===== config.mk =====
export PLATFORM = asap7
export DESIGN_NAME = win_score_tracker
export DESIGN_NICKNAME = d
export VERILOG_FILES = /design/src/rtl/win_score_tracker.sv
export SDC_FILE = /design/constraint.sdc
export NUM_CORES = 1
export LEC_CHECK = 0
export ABC_CLOCK_PERIOD_IN_PS = 1000
export BUFFER_PORTS_ARGS = -buffer_cell BUFx2_ASAP7_75t_R
export CAP_MARGIN = 20
export CORE_MARGIN = 1.2
export CORE_UTILIZATION = 60
export CORNER = TC
export CTS_BUF_LIST = BUFx16f_ASAP7_75t_R
export CTS_CLUSTER_DIAMETER = 15
export CTS_CLUSTER_SIZE = 40
export DETAILED_ROUTE_END_ITERATION = 8
export HOLD_SLACK_MARGIN = 10.0
export PLACE_DENSITY_LB_ADDON = 0.2
export SLEW_MARGIN = 5
export SYNTH_ARGS = -nofsm -noshare
export SYNTH_HDL_FRONTEND = slang
export SYNTH_SLANG_ARGS = --single-unit
export TNS_END_PERCENT = 1

===== constraint.sdc =====
# times in ps, capacitances in fF
create_clock -name Clock -period 1000 [get_ports Clock]
set_input_delay 300 -clock Clock [delete_from_list [all_inputs] [get_ports Clock]]
set_output_delay 300 -clock Clock [all_outputs]
set_load 0.5 [all_outputs]

===== src/rtl/win_score_tracker.sv =====
// Purpose : per-player win counter with seven-segment digits, playfield reset pulse and match-over latch.
// Latency : 1 cycle from a qualifying rising edge to Hex/ResetGame/GameOver/Winner; every output is registered.
// Backpr. : none; credits that arrive during the reset pulse or after the match is decided are dropped.
//
// Ports:
//   Clock     - system clock, single domain
//   Reset     - synchronous, active-high; returns everything to the power-on picture
//   Button    - debounced action button, gates every player's win indicator
//   WinEvent  - per-player win indicator, bit i = player i
//   Hex       - active-low gfedcba segments, player i on bits [7i+6:7i]
//   ResetGame - playfield reset, high for RESET_PULSE cycles after each non-final win
//   GameOver  - high once some player reaches WIN_TARGET; held until Reset
//   Winner    - index of the winning player, meaningful while GameOver=1
module win_score_tracker #(
  parameter int NUM_PLAYERS = 2,
  parameter int WIN_TARGET  = 7,
  parameter int RESET_PULSE = 4,
  localparam int WW = (NUM_PLAYERS > 1) ? $clog2(NUM_PLAYERS) : 1
) (
  input  logic                       Clock,
  input  logic                       Reset,
  input  logic                       Button,
  input  logic [NUM_PLAYERS-1:0]     WinEvent,
  output logic [7*NUM_PLAYERS-1:0]   Hex,
  output logic                       ResetGame,
  output logic                       GameOver,
  output logic [WW-1:0]              Winner
);

  // Pulse counter only has to hold RESET_PULSE-1.
  localparam int CW = (RESET_PULSE > 1) ? $clog2(RESET_PULSE) : 1;
  localparam logic [3:0]    TARGET     = 4'(WIN_TARGET);
  localparam logic [CW-1:0] PULSE_LAST = CW'(RESET_PULSE - 1);

  typedef enum logic [1:0] {
    PLAY  = 2'd0,
    PULSE = 2'd1,
    DONE  = 2'd2
  } state_t;

  state_t                 state;
  logic [CW-1:0]          pulse_cnt;
  logic [NUM_PLAYERS-1:0] qual;
  logic [NUM_PLAYERS-1:0] hist;
  logic [NUM_PLAYERS-1:0] rise;
  logic [3:0]             score [NUM_PLAYERS];

  logic                   credit_vld;
  logic [WW-1:0]          credit_idx;
  logic [3:0]             credit_score;

  // Active-low gfedcba encoding for one decimal digit.
  function automatic logic [6:0] seg7(input logic [3:0] v);
    logic [6:0] s;
    case (v)
      4'd0:    s = 7'b1000000;
      4'd1:    s = 7'b1111001;
      4'd2:    s = 7'b0100100;
      4'd3:    s = 7'b0110000;
      4'd4:    s = 7'b0011001;
      4'd5:    s = 7'b0010010;
      4'd6:    s = 7'b0000010;
      4'd7:    s = 7'b1111000;
      4'd8:    s = 7'b0000000;
      4'd9:    s = 7'b0010000;
      default: s = 7'b1111111;
    endcase
    return s;
  endfunction

  assign qual = WinEvent & {NUM_PLAYERS{Button}};
  // hist resets to all ones, so a qualifier held through reset release
  // must drop and rise again before it can score.
  assign rise = qual & ~hist;

  // Lowest-index rising edge takes the credit. The loop walks downward so the
  // last assignment is the lowest set bit; the other edges are simply lost.
  always_comb begin
    credit_vld   = 1'b0;
    credit_idx   = '0;
    credit_score = 4'd0;
    for (int i = NUM_PLAYERS - 1; i >= 0; i--) begin
      if (rise[i]) begin
        credit_vld   = 1'b1;
        credit_idx   = WW'(i);
        credit_score = score[i] + 4'd1;
      end
    end
  end

  always_ff @(posedge Clock) begin
    if (Reset) begin
      state     <= PLAY;
      pulse_cnt <= '0;
      hist      <= '1;
      ResetGame <= 1'b0;
      GameOver  <= 1'b0;
      Winner    <= '0;
      Hex       <= {NUM_PLAYERS{7'b1000000}};
      for (int i = 0; i < NUM_PLAYERS; i++) begin
        score[i] <= 4'd0;
      end
    end else begin
      // Edge history tracks the qualifiers in every state, so a qualifier
      // held across a pulse cannot produce a second credit afterwards.
      hist <= qual;

      case (state)
        PLAY: begin
          if (credit_vld) begin
            for (int i = 0; i < NUM_PLAYERS; i++) begin
              if (WW'(i) == credit_idx) begin
                score[i]      <= credit_score;
                Hex[7*i +: 7] <= seg7(credit_score);
              end
            end
            if (credit_score == TARGET) begin
              // Final win: latch the result, no playfield pulse.
              state    <= DONE;
              GameOver <= 1'b1;
              Winner   <= credit_idx;
            end else begin
              // ResetGame goes high on this edge and stays for RESET_PULSE
              // cycles; the counter counts the remaining high edges.
              state     <= PULSE;
              ResetGame <= 1'b1;
              pulse_cnt <= PULSE_LAST;
            end
          end
        end

        PULSE: begin
          if (pulse_cnt == '0) begin
            state     <= PLAY;
            ResetGame <= 1'b0;
          end else begin
            pulse_cnt <= pulse_cnt - CW'(1);
          end
        end

        DONE: begin
          // Terminal until Reset; scores, Winner and GameOver stay frozen.
        end

        default: begin
          state     <= PLAY;
          ResetGame <= 1'b0;
        end
      endcase
    end
  end

endmodule


== Word-level counts from Yosys, hierarchy flattened ==
Memory sizes are Yosys's and may differ from the RTL's. A register that Yosys moved wholly into a read port is not among the register bits.
Index checks and enable logic that the tools add are counted.
Cells by class
  add/subtract/negate cells: 3
  eq/ne operators: 7
  mux-type cells: 31
  bitwise gates (word level): 7
  reductions and logical operators: 9
Operators with widths (count)
  $mux W1: 18
  $mux W4: 4
  $mux W2: 6
  $reduce_and A3 Y1: 4
  $add A4 B1 Y4 const B: 2
  $ne A2 B2 Y1 const B: 4
  $reduce_and A4 Y1: 2
  $pmux W2 S3: 1
  $and A2 B2 Y2: 2
  $eq A4 B3 Y1 const B: 1
  $logic_not A2 Y1: 2
  $pmux W2 S2: 1
  $pmux W1 S3: 1
  $eq A2 B1 Y1 const B: 1
  $eq A2 B2 Y1 const B: 1
  $not A1 Y1: 2
  $not A2 Y2: 1
  $or A1 B1 Y1: 2
  $reduce_bool A2 Y1: 1
  $sub A2 B1 Y2 const B: 1
Storage, ports and cells
  bits in registers: 9
  memory bits (writable): 8
  memory bits (read-only): 224
  bits of input ports: 5
  memories kept: 3
Memory list
  (no name shown): depth 16, bits a word 7, rd ports 1, clocked after Yosys merged registers in 1, write ports 0, line 55  | case (v)
  (no name shown): depth 16, bits a word 7, rd ports 1, clocked after Yosys merged registers in 1, write ports 0, line 55
  score: depth 2, bits a word 4, rd ports 2, clocked after Yosys merged registers in 0, write ports 2, line 46  | logic [3:0] score [NUM_PLAYERS];

== Longest topological paths before layout ==
Gate-level depths: netlist of the first run.
  depth after elaboration: 10
  gate-level depth with buffers: 9
  mapped depth without buffers: 6

== Worst setup path after synthesis of the first run ==
Ideal clock, no wire load.
  kind: input to register
  start: in WinEvent[1]
  end: reg Winner
  library setup time: 20.2 ps
  data arrival time: 522.6 ps
  data required time: 979.8 ps
  path slack: 457.3 ps
  stages: 7
  buffers on the path: 1
  path through: AND3x1 AND4x1 NOR2x1 OR5x1 BUFx6f NAND2x1 OA211x2
On the way
  cells in the longest elaborated chain, start to end: 6
Ends and longest elaborated chain
  from (decl): line 23  | input logic [NUM_PLAYERS-1:0] WinEvent,
  $and A2 B2 Y2 *: line 71  | assign qual = WinEvent & {NUM_PLAYERS{Button}};
  $and A2 B2 Y2 *: line 74  | assign rise = qual & ~hist;
  $mux W4 (2 in series): line 83  | if (rise[i]) begin
  $eq A4 B3 Y1: line 117  | if (credit_score == TARGET) begin
  $reduce_and A3 Y1 (no line)
  to (signal assigned): line 121  | Winner <= credit_idx;
  to (decl): line 27  | output logic [WW-1:0] Winner
Every way passes the cells marked *; elsewhere a longest branch is shown, timed or not.
A chain may end at the register's enable or synchronous reset.

== Final worst setup path of the first run ==
  start: in WinEvent[0]
  end: reg pulse_cnt[1]
On the way
  cells in the longest elaborated chain, start to end: 6
Ends and longest elaborated chain
  $and A2 B2 Y2 *: line 71
  $and A2 B2 Y2 *: line 74
  $mux W4: line 83
  $eq A4 B3 Y1: line 117
  $ne A2 B2 Y1 (no line)
  $reduce_and A4 Y1 (no line) *
  to (signal assigned): line 137  | pulse_cnt <= pulse_cnt - CW'(1);
  to (decl): line 42  | logic [CW-1:0] pulse_cnt;
Marks and branches as above.

==> impl_metrics.tcl, run 1 <==
set metrics [dict create \
    status "finished, final reports clean" \
    drv_slew 0 \
    timing.rr.end "pulse_cnt[1]" \
    finalNetCount 189 \
    dieArea_sq_um 71.39 \
    max_freq_mhz 1764 \
    final_common_cell "DFFHQNx1" \
    yosysSeqAreaShare_pct 41.17 \
    clk_latency_ps 39 \
    r2r_start "hist[0]" \
    wl_um 377 \
    drcViolationCount 0 \
    die_y_um 8.449 \
    yosysWarnings 1 \
    core_sq_um 33.99 \
    ctsHoldBuffers 0 \
    grt_usage_pct 7.111 \
    critPathArrivalTime_ps 590 \
    syn_inst 166 \
    antenna_cells 0 \
    htree_levels 2 \
    place_ws_ps 395.4 \
    rr_worst_depth 6 \
    cts_inserted_buffers 5 \
    grt_pass1_wl_um 638 \
    fp-row-count 21 \
    path_class "input pin to flop" \
    power_frac_seq_pct 40.0 \
    yosysTopAreaCell "DFFHQNx1" \
    clkTransAtPathRegs_ps 9 \
    grt_pass1_vias 1445 \
    post-cts-setup-buffers 0 \
    setup_ws_ps 433.0 \
    p_sw_uw 21.20 \
    instances_no_fill 227 \
    crit_chain "BUFx2 > AND3x1 > AND3x1 > NOR2x1 > OR5x1 > AO21x1 > AOI21x1" \
    final-setup-viol-count 0 \
    syn_area_sq_um 21.96 \
    yosys-top-cells-area "DFFHQNx1, OAI22x1, AO21x1, NAND2x1, INVx1" \
    grt_start_max_net_pins 13 \
    pin_count 22 \
    crit_path_end_kind "flop" \
    synth_cell_type_count 26 \
    cp_max_fo 12 \
    p_leak_uw 0.02420 \
    ir_worst_vdd_v 0.001333 \
    nFillCells 154 \
    path_delay_family "simple AND/OR/NAND/NOR gates" \
    drt_iter0_drc 38 \
    clock_path_buffers 2 \
    slowest_delay_ps 78 \
    swShare_pct 21.51 \
    holdWs_ps 52.93 \
    routedLengthm2_um 148 \
    viasPerCell 6.670 \
    layout-drive-gt1-share_pct 28.65 \
    finalCriticalPeriod_ps 567.0 \
    synth_nets 171 \
    layout_common_cells "DFFHQNx1, INVx1, BUFx2" \
    crit_required_ps 1023 \
    dp_cells 219 \
    cp_common_cell "AND3x1" \
    r2r_slack_ps 655 \
    cp_num_buf_inv 1 \
    worstHoldStart "Hex[4]" \
    cts-root-buf "BUFx16f" \
    synth_ff_type "DFFHQNx1" \
    startpoint_type "input pin" \
    via_count 1514 \
    combPwrFrac_pct 8.0 \
    hold_viol 0 \
    ys_ff_latch 31 \
    cts_tree "built" \
    whs_endpoint "Hex[4]" \
    overflow 0 \
    synthToLayoutAreaGrowth_pct 15.81 \
    post_drt_wl_per_cell_um 1.661 \
    finalClockSkew_ps 2.169 \
    wl_m3_um 177 \
    fin_crit_sh_pct 56.70 \
    cts.sinks 31 \
    relSlewSlack_pct 70.88 \
    slowest_stage "OR5x1" \
    p_total_uw 98.55 \
    seqCellArea_sq_um 9.040 \
    start_util_pct 64.61 \
    grt_setup_unrepaired "false" \
    die_x_um 8.449 \
    multiInputGateArea_sq_um 10.75 \
    io_buffer_count 21 \
    power.density_mw_per_mm2 3876 \
    synth_area_per_cell_sq_um 0.1323 \
    ant_nets 0 \
    pwr-share-clk_pct 52.0 \
    dr.pass1.iters 3 \
    internal-power_uw 77.33 \
    synth_top_area_share_pct 41.17 \
    async_flop_share_pct 0 \
    hold_path.class "flop to flop" \
    gp_congestion 0.4938 \
    worst_slew_pin_slew_ps 93.18 \
    whs_path_depth 1 \
    m4_length_um 40 \
    dp_hpwl_um 287.1 \
    finalSetupTns_ps 0 \
    cts.repair.resized 0 \
    maxCapViolations 0 \
]
-- cells by family after synthesis --
logic type,share of synthesized area (%)
AO/OA/AOI/OAI,28.95
XOR/XNOR,3.652
buffers and inverters,9.894
flip-flops,41.17
AND/OR/NAND/NOR,16.33
-- how the worst max path moves through the flow --
stage | end | from | slack (ps) | cells past startpoint
detailed placement | pulse_cnt[1] | Button | 395 | 7
floorplan | Winner | WinEvent[1] | 457 | 7
finish | pulse_cnt[1] | WinEvent[0] | 433 | 7
global route | pulse_cnt[1] | Button | 427 | 7
global placement | pulse_cnt[1] | Button | 402 | 7
CTS | pulse_cnt[1] | Button | 438 | 7
-- worst reg2reg max path: cells and delay by family (launching register included) --
kind	cells	stage delay, ps
flops	1	55
compound gates	2	47
simple gates	4	227
-- layer usage --
metal  track usage, %  vias to the layer above  part of all wire, %
M7                  0                        -                    0
M6                  0                        0                    0
M5              2.054                        0                  2.7
M4              3.399                       17                   11
M3              13.22                       93                   47
M2              16.26                      798                   39
M1                  -                      606                    -
-- through the flow --
stage                     cell area (sq um)  utilization [%]
final                                 25.43            74.82
after global routing                  25.43            74.82
after CTS                             25.43            74.82
after detailed placement              23.63            69.54
after global placement                23.63            69.54
after floorplan                       21.96                -
-- state kept, by name (all words and copies together) (netlist names) --
| signal | count |
|---|---|
| GameOver | 1 |
| Hex | 14 |
| Winner | 1 |
| state | 2 |
| score | 8 |
| hist | 2 |
| ResetGame | 1 |
| pulse_cnt | 2 |
-- area by class of cell --
class	instances	area share, %
multi-input combinational	100	42.26
sequential	31	35.55
clock buffer	5	6.307
timing repair buffer	21	6.021
tap	42	4.817
inverter	25	4.300
clock inverter	3	0.7454
-- synth_stat cells (all sizes together) (5+ instances only) --
cell    count
AND3        7
AO32        5
AOI21       6
AND2        6
OAI21       5
INV        25
AO21       13
OAI22       8
NAND2      13
BUF        10
OA211       7
OR3         7
DFFHQN     31
-- power groups by stage --
| stage | logic (uW) | clock network (uW) | registers, uW |
|---|---|---|---|
| finish | 7.86 | 51.2 | 39.4 |
| global route | 8.29 | 52.7 | 39.5 |
| CTS | 7.85 | 51.7 | 39.4 |
| detailed placement | 7.82 | 0 | 40.2 |
| global placement | 7.76 | 0 | 40.2 |
| floorplan | 7.03 | 0 | 40.0 |
Note: power is estimated with default switching activity, not from simulation.
==> run 2, diff against run 1 <==
- ABC_CLOCK_PERIOD_IN_PS: 1000 -> 471
- CORE_UTILIZATION: 60 -> 52
- clock period: 1000 -> 471 ps (I/O delays scaled with it)
==> impl_metrics.tcl, run 2 (synthesis results as in run 1) <==
set metrics [dict create \
    clkTransAtPathRegs_ps 9 \
    timing.rr.end "pulse_cnt[1]" \
    critPathArrivalTime_ps 410 \
    dr.pass1.iters 3 \
    cts_inserted_buffers 5 \
    holdWs_ps 53.12 \
    path_class "input pin to flop" \
    maxCapViolations 0 \
    nFillCells 196 \
    hold_path.class "flop to flop" \
    r2r_start "score[0][4]" \
    ir_worst_vdd_v 0.002838 \
    drv_slew 0 \
    antenna_cells 0 \
    grt_usage_pct 6.311 \
    rr_worst_depth 6 \
    crit_required_ps 494 \
    hold_viol 0 \
    core_sq_um 39.91 \
    final-setup-viol-count 0 \
    cts_tree "built" \
    drt_iter0_drc 55 \
    layout_common_cells "DFFHQNx1, INVx1, BUFx2" \
    clock_path_buffers 2 \
    die_x_um 8.898 \
    ant_nets 0 \
    post-cts-setup-buffers 0 \
    p_leak_uw 0.02457 \
    cts-root-buf "BUFx16f" \
    via_count 1564 \
    wl_m3_um 180 \
    seqCellArea_sq_um 9.040 \
    start_util_pct 55.02 \
    dp_hpwl_um 295.7 \
    power.density_mw_per_mm2 8170 \
    design_area_sq_um 25.72 \
    finalClockSkew_ps 2.272 \
    whs_endpoint "Hex[3]" \
    grt_pass1_vias 1423 \
    m4_length_um 37 \
    finalSetupTns_ps 0 \
    worstHoldStart "Hex[3]" \
    io_buffer_count 21 \
    largestRegisters "Hex (14), score (8)" \
    grt_setup_unrepaired "false" \
    wl_um 386 \
    clk_latency_ps 40 \
    startpoint_type "input pin" \
    synthToLayoutAreaGrowth_pct 17.13 \
    crit_path_end_kind "flop" \
    viasPerCell 6.712 \
    fp-row-count 23 \
    final_common_cell "DFFHQNx1" \
    post_drt_wl_per_cell_um 1.657 \
    relSlewSlack_pct 72.63 \
    ctsHoldBuffers 0 \
    fin_crit_sh_pct 82.17 \
    max_freq_mhz 2584 \
    grt_start_max_net_pins 12 \
    cts.sinks 31 \
    finalCriticalPeriod_ps 387.0 \
    pin_count 22 \
    cts.repair.resized 0 \
    routedLengthm2_um 156 \
    whs_path_depth 1 \
    dieArea_sq_um 79.17 \
    largest_reg_flops 14 \
    overflow 0 \
    worst_slew_pin_slew_ps 87.59 \
    gp_congestion 0.4828 \
    drcViolationCount 0 \
    multiInputGateArea_sq_um 10.75 \
    die_y_um 8.898 \
    placed_area_sq_um 23.93 \
    layout-drive-gt1-share_pct 29.41 \
    regMostFlops "Hex" \
    finalNetCount 191 \
    htree_levels 2 \
    grt_pass1_wl_um 630 \
    status "finished, final reports clean" \
    r2r_slack_ps 135 \
    cp_max_fo 8 \
]
run 2: cell type report:
cell class | instances | share of cell area, %
multi-input cells | 100 | 41.78
flip-flops and latches | 31 | 35.15
repair buffers | 23 | 6.633
clock buffers | 5 | 6.236
well taps | 46 | 5.215
inverters | 25 | 4.252
clock inverters | 3 | 0.7370
run 2: worst max-delay path: stages:
cell and delay [ps]:
BUFx2 18, AND3x1 47, AO32x1 55, INVx1 27, OR5x1 73, AO21x1 34
AOI21x1 12
run 2: worst max-delay path by stage:
stage | from | endpoint | slack (ps)
5_1_grt | Button | pulse_cnt[1] | 78
3_5_place_dp | Button | pulse_cnt[1] | 42
3_3_place_gp | Button | pulse_cnt[1] | 51
2_1_floorplan | WinEvent[1] | Winner | 87
4_1_cts | Button | pulse_cnt[1] | 86
6_report | Button | pulse_cnt[1] | 84
run 2: through the flow:
step	instances	power, uW	setup slack [ps]	utilization (%)
global placement	225	101.9	51.18	59.96
detailed placement	225	102.2	41.87	59.96
finish	233	210.1	84.00	64.45
global route	233	214.7	77.79	64.45
CTS	233	210.9	85.66	64.45
floorplan	166	99.78	86.95	-
run 2: report_power, final:
part,switching [uW],internal (uW)
Sequential,1.78,81.9
Combinational,9.57,7.39
Clock,34.5,74.9
run 2: metal layers:
layer	vias to the layer above	track usage [%]	share of wire, %
M2	836	14.10	40
M4	21	3.466	9.6
M1	610	-	-
M6	0	0	0
M3	97	11.49	47
M7	-	0	0
M5	0	1.916	2.8
==> run 3, diff against run 2 <==
- ABC_CLOCK_PERIOD_IN_PS: 471 -> 360
- CORE_UTILIZATION: 52 -> 57
- clock period: 471 -> 360 ps (I/O delays scaled with it)
==> impl_metrics.tcl, run 3 (synthesis results as in run 1) <==
set metrics [dict create \
    status "finished, final reports clean" \
    cts.repair.resized 0 \
    final_common_cell "DFFHQNx1" \
    drt_iter0_drc 34 \
    antenna_cells 0 \
    wl_um 395 \
    grt_pass1_vias 1515 \
    via_count 1579 \
    grt_pass1_wl_um 672 \
    maxCapViolations 0 \
    nFillCells 188 \
    finalClockSkew_ps 2.270 \
    drv_slew 0 \
    critPathArrivalTime_ps 354 \
    regMostFlops "Hex" \
    fp-row-count 22 \
    placed_area_sq_um 24.92 \
    die_y_um 8.606 \
    grt_setup_unrepaired "false" \
    cts.sinks 31 \
    die_x_um 8.606 \
    ir_worst_vdd_v 0.004517 \
    start_util_pct 60.05 \
    clk_latency_ps 39 \
    grt_start_max_net_pins 12 \
    finalSetupTns_ps 0 \
    crit_required_ps 391 \
    synthToLayoutAreaGrowth_pct 21.32 \
    max_freq_mhz 3092 \
    fin_crit_sh_pct 89.85 \
    hold_path.class "flop to flop" \
    p_leak_uw 0.02663 \
    final-setup-viol-count 0 \
    ant_nets 0 \
    cts_inserted_buffers 5 \
    drcViolationCount 0 \
    grt_usage_pct 6.864 \
    startpoint_type "input pin" \
    viasPerCell 6.525 \
    post_drt_wl_per_cell_um 1.632 \
    setup_ws_ps 36.55 \
    clkTransAtPathRegs_ps 9 \
    ctsHoldBuffers 0 \
    cts-root-buf "BUFx16f" \
    dp_hpwl_um 305.7 \
    power.density_mw_per_mm2 10240 \
    place_ws_ps -1.482 \
    core_sq_um 36.57 \
    clock_path_buffers 2 \
    path_class "input pin to flop" \
    finalCriticalPeriod_ps 323.4 \
    htree_levels 2 \
    layout-drive-gt1-share_pct 33.33 \
    seqCellArea_sq_um 9.040 \
    dieArea_sq_um 74.06 \
    worst_slew_pin_slew_ps 83.44 \
    design_area_sq_um 26.64 \
    largest_reg_flops 14 \
    dr.pass1.iters 3 \
    overflow 0 \
    multiInputGateArea_sq_um 10.75 \
    cts_tree "built" \
    gp_congestion 0.5114 \
    io_buffer_count 21 \
    relSlewSlack_pct 73.92 \
    finalNetCount 203 \
    pin_count 22 \
    layout_common_cells "DFFHQNx1, INVx1, BUFx2" \
    hold_viol 0 \
    largestRegisters "Hex (14), score (8)" \
    post-cts-setup-buffers 0 \
    crit_path_end_kind "flop" \
    cp_max_fo 6 \
]
## run 3: changes by cell type in the layout (fill, tap and decap cells not counted), sizes merged
cell,before,now
BUF,28,40
INV,28,27
## run 3: path summary, 6_finish.rpt
kind               startpoint      endpoint  slack [ps]  depth (start not counted)
setup / recovery       Button  pulse_cnt[0]          37                          8
hold / removal         Hex[3]        Hex[3]          53                          1
setup reg to reg  score[0][0]        Hex[7]          50                          7
hold reg to reg        Hex[3]        Hex[3]          53                          1
## run 3: metal layers
metal / wire, um / vias to the layer above / GRT usage (%)
M7: 0 / - / 0
M3: 193 / 92 / 13.41
M1: - / 633 / -
M4: 37 / 15 / 2.887
M5: 9 / 0 / 1.872
M2: 155 / 839 / 15.08
M6: 0 / 0 / 0
## run 3: critical path, stage by stage
cell	delay, ps
BUFx2	18
AND3x1	41
AND4x1	45
NOR2x1	19
OR5x1	66
BUFx3	30
NAND2x1	14
AOI21x1	11
## run 3: area by class of cell
cell class,count,share of cell area (%)
clock buffer,5,6.021
timing repair buffer,35,10.34
sequential,31,33.94
multi-input combinational,100,40.34
inverter,25,4.105
tap,44,4.817
clock inverter,2,0.4379
## run 3: stage by stage
step	utilization [%]	cells	power (uW)	hold WS [ps]
after global placement	68.14	235	135.1	52.30
after floorplan	-	166	130.5	50.85
after global routing	72.85	242	279.2	53.48
after CTS	72.85	242	274.3	52.62
final	72.85	242	272.8	52.70
after detailed placement	68.14	235	135.4	52.49
## run 3: power breakdown
part           internal [uW]  leakage [uW]  switching, uW
clock                   96.9       0.00266           42.2
combinational           11.1        0.0171           12.9
sequential               107       0.00682           2.33
